--- config.mk ---
export PLATFORM = ihp-sg13g2
export DESIGN_NAME = pipeline_sched
export DESIGN_NICKNAME = d
export VERILOG_FILES = /design/src/rtl/pipeline_sched.sv
export SDC_FILE = /design/constraint.sdc
export NUM_CORES = 1
export LEC_CHECK = 0
export BUFFER_PORTS_ARGS = -buffer_cell sg13g2_buf_2
export CAP_MARGIN = 25
export CELL_PAD_IN_SITES_DETAIL_PLACEMENT = 2
export CELL_PAD_IN_SITES_GLOBAL_PLACEMENT = 2
export CORE_UTILIZATION = 25
export CTS_CLUSTER_SIZE = 7
export DETAILED_ROUTE_END_ITERATION = 10
export PLACE_DENSITY = 0.77
export SLEW_MARGIN = 20
export SYNTH_ARGS = -nofsm -noshare
export SYNTH_HDL_FRONTEND = slang
export SYNTH_SLANG_ARGS = --single-unit
--- constraint.sdc ---
create_clock -name clk -period 0.8 [get_ports clk]
set_input_delay 0.04 -clock clk [delete_from_list [all_inputs] [get_ports clk]]
set_output_delay 0.04 -clock clk [all_outputs]
set_load 0.005 [all_outputs]
--- src/rtl/pipeline_sched.sv ---
// Round-robin issue scheduler for the shared A1*B1 + A2*B2 datapath.
// Tags each issue with its requester and routes the result back LAT+1 cycles later.
module pipeline_sched #(
  parameter int W   = 32,
  parameter int LAT = 3
) (
  input  logic           clk,
  input  logic           reset,
  input  logic           req0_valid,
  input  logic [4*W-1:0] req0_ops,
  output logic           req0_ready,
  input  logic           req1_valid,
  input  logic [4*W-1:0] req1_ops,
  output logic           req1_ready,
  input  logic           drain,
  output logic [W-1:0]   pipe_A1,
  output logic [W-1:0]   pipe_A2,
  output logic [W-1:0]   pipe_B1,
  output logic [W-1:0]   pipe_B2,
  input  logic [W-1:0]   pipe_C,
  output logic           rsp0_valid,
  output logic           rsp1_valid,
  output logic [W-1:0]   rsp_data,
  output logic           busy
);

  logic           last_grant;
  logic [LAT:0]   tag_v;
  logic [LAT:0]   tag_id;
  logic           xfer;
  logic           xfer_id;
  logic [4*W-1:0] sel_ops;

  // last_grant==1 means requester 1 was served last, so requester 0 wins a tie
  always_comb begin
    req0_ready = 1'b0;
    req1_ready = 1'b0;
    if (!drain) begin
      if (req0_valid && (!req1_valid || last_grant))
        req0_ready = 1'b1;
      else if (req1_valid)
        req1_ready = 1'b1;
    end
  end

  assign xfer    = (req0_valid && req0_ready) || (req1_valid && req1_ready);
  assign xfer_id = req1_ready;
  assign sel_ops = req1_ready ? req1_ops : req0_ops;

  always_ff @(posedge clk) begin
    if (reset) begin
      last_grant <= 1'b1;
      pipe_A1    <= '0;
      pipe_A2    <= '0;
      pipe_B1    <= '0;
      pipe_B2    <= '0;
      tag_v      <= '0;
      tag_id     <= '0;
    end else begin
      if (xfer)
        last_grant <= xfer_id;
      if (xfer) begin
        pipe_A1 <= sel_ops[4*W-1:3*W];
        pipe_A2 <= sel_ops[3*W-1:2*W];
        pipe_B1 <= sel_ops[2*W-1:W];
        pipe_B2 <= sel_ops[W-1:0];
      end else begin
        pipe_A1 <= '0;
        pipe_A2 <= '0;
        pipe_B1 <= '0;
        pipe_B2 <= '0;
      end
      tag_v  <= {tag_v[LAT-1:0], xfer};
      tag_id <= {tag_id[LAT-1:0], xfer & xfer_id};
    end
  end

  assign rsp0_valid = tag_v[LAT] & ~tag_id[LAT];
  assign rsp1_valid = tag_v[LAT] &  tag_id[LAT];
  assign rsp_data   = pipe_C;
  assign busy       = |tag_v;

endmodule

==> flow_metrics.env, run 1 <==
export IMPL_status="finished, violations left"
export IMPL_failed_checks="max-fanout violations, negative setup slack"
export IMPL_nets=1840
export IMPL_fill_cells=2975
export IMPL_worstPathMaxFanout=6
export IMPL_grt_ovfl_total=0
export IMPL_finalWorstSetupSlack_ps=-242.8
export IMPL_cp_slowest_cell="dfrbpq_1"
export IMPL_place_gp_congestion=0.5948
export IMPL_fin_crit_sh=1.303
export IMPL_clk_latency_ps=370
export IMPL_seq_area_frac_synth=0.5431
export IMPL_first_global_vias=9442
export IMPL_clock_path_buffers=3
export IMPL_io_pins=458
export IMPL_final_antenna_net_count=0
export IMPL_yosys_top_cells_count="137 x dfrbpq_1, 130 x o21ai_1, 129 x a21oi_1, 128 x nand3_1, 37 x buf_8"
export IMPL_port_buffers=393
export IMPL_synthFlopType="dfrbpq_1"
export IMPL_start_util=0.2542
export IMPL_die_y_um=257.3
export IMPL_grt_max_degree=17
export IMPL_yosysTopAreaCell="dfrbpq_1"
export IMPL_tightest_slew_ps=217.2
export IMPL_worstSetupStartpointType="flop"
export IMPL_grtUsageTotal=0.1234
export IMPL_p_leak_nw=1781
export IMPL_synth_area_per_cell_um2=18.92
export IMPL_cts_buffers=49
export IMPL_worst_ep_arrival_time_ps=1280
export IMPL_p_per_area_nw_per_um2=911.4
export IMPL_hold_path_cell_count=0
export IMPL_drt_pass1_iter_count=5
export IMPL_finalPower_mw=21.87
export IMPL_slew_viol_final=0
export IMPL_holdCritPathClass="input pin to output port"
export IMPL_layout_cells_non_filler=1554
export IMPL_cp_cell_sequence="and2_2 > buf_8 > buf_16 > buf_1 > buf_16 > buf_8 > o21ai_1 > a21oi_1"
export IMPL_drv_fanout=1
export IMPL_cts_clk_slew_worst_paths_ps=30
export IMPL_dieWidth_um=257.3
export IMPL_rsz0062_at_grt="true"
export IMPL_yosys_warnings=1
export IMPL_antenna_found_initial=0
export IMPL_htreeDepth=5
export IMPL_ir_drop_uv=31670
export IMPL_hold_worst_slack_ps=80.00
export IMPL_fmax_mhz=959.0
export IMPL_cts_sinks=137
export IMPL_synthDistinctLibCells=19
export IMPL_setup_viol=132
export IMPL_vias=8870
export IMPL_critPathMaxStageDelay_ps=170
export IMPL_grt_pass1_wl_mm=88.26
export IMPL_fin_setup_tns_ps=-18060
export IMPL_layout_drive_gt1_share=0.3893
export IMPL_crit_path_end_kind="flop"
export IMPL_synth_seq_cells=137
export IMPL_syn_inst=653
export IMPL_yosys_top_cells_area="dfrbpq_1 54%, o21ai_1 9.5%, a21oi_1 9.5%"
export IMPL_synthMostInstantiatedCell="dfrbpq_1"
export IMPL_clockRootBuffer="buf_8"
export IMPL_cp_required_ps=1040
export IMPL_dieArea_um2=66220
export IMPL_max_cap_violations=0
export IMPL_slew_headroom=0.9134
export IMPL_finalClockSkew_ps=10.05
export IMPL_area_growth_syn_to_layout_pct=94.22
export IMPL_yosysTopAreaCellShare=0.5431
export IMPL_drc=0
export IMPL_cts_tree="built"
export IMPL_core_area_um2=48620
export IMPL_drt_initial_drc_count=616
export IMPL_rr_worst_depth=8
export IMPL_viasPerCell=5.708
export IMPL_dp_cells=1220
export IMPL_routed_wirelength_mm=64.49
export IMPL_crit_type="flop to flop"
export IMPL_hold_viol=0
export IMPL_dp_hpwl_mm=36.64
export IMPL_wl_per_cell_um=41.50
export IMPL_n_antenna_cell=0
export IMPL_rows=58
export IMPL_fin_crit_ps=1043
export IMPL_syn_cell_area_um2=12360
export IMPL_n_tap_cell=0
export IMPL_dp_slack_ps=-236.0
==> final timing paths <==
path / from / end / slack, ps
hold / removal: pipe_C[10] / rsp_data[10] / 80
setup reg to reg: last_grant$_SDFFE_PP1P_ / pipe_A1[9]$_SDFF_PP0_ / -240
setup / recovery: last_grant$_SDFFE_PP1P_ / pipe_A1[9]$_SDFF_PP0_ / -240
hold reg to reg: tag_id[1]$_SDFF_PP0_ / tag_id[2]$_SDFF_PP0_ / 250
==> kinds of logic (layout without fill, tap and decap cells) <==
| family | Yosys count | in the layout | share of synthesized area |
|---|---|---|---|
| AOI/OAI and AO/OA | 259 | 259 | 0.1901 |
| and+or+nand+nor | 146 | 146 | 0.1076 |
| other | 1 | 137 | 0.0005873 |
| buffers and inverters | 110 | 875 | 0.1586 |
| DFF | 137 | 137 | 0.5431 |
==> report_power, final <==
group          internal, mW  switching [mW]  total (mW)
logic                  1.97            1.40        3.37
registers              9.59          0.0633        9.66
clock network          5.96            2.88        8.85
==> critical path: cells and delay by family, from the launching register on <==
kind	cells	cell delay [ps]
buf+inv	5	430
compound gates	2	220
flops	1	170
simple gates	1	90
==> layout by cell type (no fill, tap or decap), types with 2 or more instances in the layout <==
cell type / n
buf_2: 422
dlygate4sd3_1: 257
tiehi: 137
dfrbpq_1: 136
o21ai_1: 130
nand3_1: 128
a21oi_1: 98
buf_8: 83
buf_1: 40
buf_16: 39
a21oi_2: 31
buf_4: 22
inv_1: 11
nor2b_1: 6
nand2b_1: 2
nor2b_2: 2
nor2_1: 2
==> flip-flops by register name, summed over array words and instances (netlist names) <==
register and count:
last_grant 1, pipe_A1 32, tag_id 4, pipe_A2 32, pipe_B1 32, tag_v 4, pipe_B2 32
==> stage by stage <==
step	instance area [µm²]	utilization
finish	24000	0.4937
global route	24000	0.4937
CTS	23710	0.4876
detailed placement	17280	0.3555
global placement	17270	0.3552
floorplan	13340	-
==> routing by layer <==
metal,GRT usage,up-vias,wire length [µm]
Metal1,-,4054,-
Metal2,0.3375,4487,37160
Metal3,0.1617,327,23940
Metal4,0.01407,2,3390
Metal5,0,-,4
==> layout make-up <==
type                       count  area [µm²]  area share
clock buffer                  49        1504     0.06267
clock inverter                 9       48.99    0.002041
inverter                       3       18.14   0.0007560
multi-input combinational    405        3865      0.1610
sequential                   137        6713      0.2797
tie                          137       994.3     0.04143
timing repair buffer         814       10860      0.4524
==> what timing repair did <==
item / CTS / global route
setup buffers: 15 / 5
pin swaps: 64 / 55
hold buffers: 257 / 0
endpoints found under the setup margin: 127 / 135
gates resized for setup: 52 / 41
hold endpoints to repair: 133 / 0
(Power assumes the default switching activity.)
==> inputs of run 2 (changes only) <==
--- a/config.mk
+++ b/config.mk
@@ -13,6 +13,7 @@
 export CTS_CLUSTER_SIZE = 7
 export DETAILED_ROUTE_END_ITERATION = 10
 export PLACE_DENSITY = 0.77
+export RECOVER_POWER = 25
 export SLEW_MARGIN = 20
 export SYNTH_ARGS = -nofsm -noshare
 export SYNTH_HDL_FRONTEND = slang
==> constraint.sdc (replaced) <==
create_clock -name clk -period 0.8 [get_ports clk]
set_input_delay 0.08 -clock clk [delete_from_list [all_inputs] [get_ports clk]]
set_output_delay 0.08 -clock clk [all_outputs]
set_load 0.005 [all_outputs]
==> flow_metrics.env, run 2 (synthesis results as in run 1) <==
export IMPL_setup_viol=135
export IMPL_cts_clk_slew_worst_paths_ps=30
export IMPL_nets=1853
export IMPL_worst_ep_arrival_time_ps=1340
export IMPL_core_area_um2=48620
export IMPL_die_y_um=257.3
export IMPL_drt_initial_drc_count=794
export IMPL_fin_setup_tns_ps=-26950
export IMPL_port_buffers=393
export IMPL_cts_buffers=49
export IMPL_io_pins=458
export IMPL_area_growth_syn_to_layout_pct=95.36
export IMPL_fin_crit_ps=1099
export IMPL_top_usage_layer="Metal2"
export IMPL_finalWorstSetupSlack_ps=-299.2
export IMPL_finalClockSkew_ps=9.148
export IMPL_dieArea_um2=66220
export IMPL_cp_required_ps=1040
export IMPL_max_cap_violations=0
export IMPL_cp_slowest_cell="dfrbpq_2"
export IMPL_worstPathMaxFanout=7
export IMPL_crit_type="flop to flop"
export IMPL_crit_path_end_kind="flop"
export IMPL_cts_tree="built"
export IMPL_fin_util=0.4966
export IMPL_metal4_usage=0.008442
export IMPL_n_antenna_cell=0
export IMPL_p_leak_nw=1766
export IMPL_drt_pass1_iter_count=5
export IMPL_layout_common_cells="415 x buf_2, 256 x dlygate4sd3_1, 137 x tiehi, 131 x dfrbpq_1, 130 x o21ai_1"
export IMPL_fin_crit_sh=1.374
export IMPL_fill_cells=3014
export IMPL_hold_worst_slack_ps=15.27
export IMPL_vias=8982
export IMPL_critPathMaxStageDelay_ps=180
export IMPL_rows=58
export IMPL_drc=0
export IMPL_antenna_found_initial=0
export IMPL_grt_pass1_wl_mm=88.39
export IMPL_grt_util_metal2=0.3429
export IMPL_viasPerCell=5.732
export IMPL_clk_latency_ps=370
export IMPL_wl_per_cell_um=41.24
export IMPL_holdCritPathClass="input pin to flop"
export IMPL_drv_fanout=1
export IMPL_grt_use_metal3=0.1642
export IMPL_rsz0062_at_grt="true"
export IMPL_regArea_um2=6722
export IMPL_final_antenna_net_count=0
export IMPL_worstSetupStartpointType="flop"
export IMPL_cp_cell_sequence="and2_2 > buf_8 > buf_16 > buf_16 > buf_1 > buf_16 > o21ai_1 > a21oi_2"
export IMPL_path_common_cell="buf_16"
export IMPL_start_util=0.2542
export IMPL_dieWidth_um=257.3
export IMPL_n_tap_cell=0
export IMPL_clock_path_buffers=3
export IMPL_htreeDepth=5
export IMPL_grt_max_degree=17
export IMPL_finalPower_mw=21.91
export IMPL_grtUsageTotal=0.1240
export IMPL_fmax_mhz=909.7
export IMPL_grt_ovfl_total=0
export IMPL_ir_drop_uv=19780
export IMPL_clockRootBuffer="buf_8"
export IMPL_layout_commonest_cell="buf_2"
export IMPL_first_global_vias=9340
export IMPL_failed_checks="max-fanout violations, negative setup slack"
export IMPL_status="finished, violations left"
export IMPL_p_per_area_nw_per_um2=907.4
export IMPL_place_gp_congestion=0.5918
export IMPL_slew_headroom=0.8889
export IMPL_slew_viol_final=0
export IMPL_routed_wirelength_mm=64.62
export IMPL_hold_viol=0
export IMPL_cts_sinks=137
export IMPL_tightest_slew_ps=278.6
export IMPL_layout_drive_gt1_share=0.3918
export IMPL_multiInputGateArea_um2=3892
export IMPL_dp_hpwl_mm=36.01
==> run 2: worst max-delay path, delay by kind of cell, from the launching register on <==
kind                   cells  cell delay, ps
flip-flops                 1             180
buffers and inverters      5             430
AO/OA/AOI/OAI              2             260
AND/OR/NAND/NOR            1              90
==> run 2: worst paths after layout <==
kind	slack, ps	cells past startpoint	endpoint	startpoint
worst max-delay path	-300	8	pipe_A1[15]$_SDFF_PP0_	last_grant$_SDFFE_PP1P_
worst min-delay path	20	3	tag_id[3]$_SDFF_PP0_	reset
worst max register to register	-300	8	pipe_A1[15]$_SDFF_PP0_	last_grant$_SDFFE_PP1P_
worst min register to register	250	1	tag_id[2]$_SDFF_PP0_	tag_id[1]$_SDFF_PP0_
==> run 2: area by class of cell <==
| cell class | count | share of cell area |
|---|---|---|
| multi-input cells | 405 | 0.1612 |
| clock inverters | 9 | 0.002029 |
| repair buffers | 827 | 0.4542 |
| flip-flops and latches | 137 | 0.2784 |
| tie cells | 137 | 0.04118 |
| inverters | 3 | 0.0006764 |
| clock buffers | 49 | 0.06230 |
==> run 2: metrics by stage <==
step | std cells | instance area (µm²) | setup slack [ps]
after floorplan | 789 | 13340 | 3.938
after global placement | 1222 | 17080 | -202.5
after detailed placement | 1223 | 17080 | -259.3
after CTS | 1551 | 23480 | -301.0
after global routing | 1567 | 24140 | -360.4
final | 1567 | 24140 | -299.2
==> run 2: report_power, final <==
part,internal [mW],total (mW),switching [mW]
clock network,5.96,8.83,2.86
logic,2.00,3.42,1.42
registers,9.60,9.66,0.0637
==> run 2: timing repair <==
action	CTS	global route
gates resized for setup	60	77
setup buffers	15	19
hold endpoints to repair	128	0
pin swaps	60	91
hold buffers	256	0
setup endpoints to repair	134	139
==> run 2: routing by layer <==
metal   wire (µm)  vias up
Metal1          -     4080
Metal2      37280     4565
Metal3      24250      335
Metal4       3090        2
Metal5          2        -
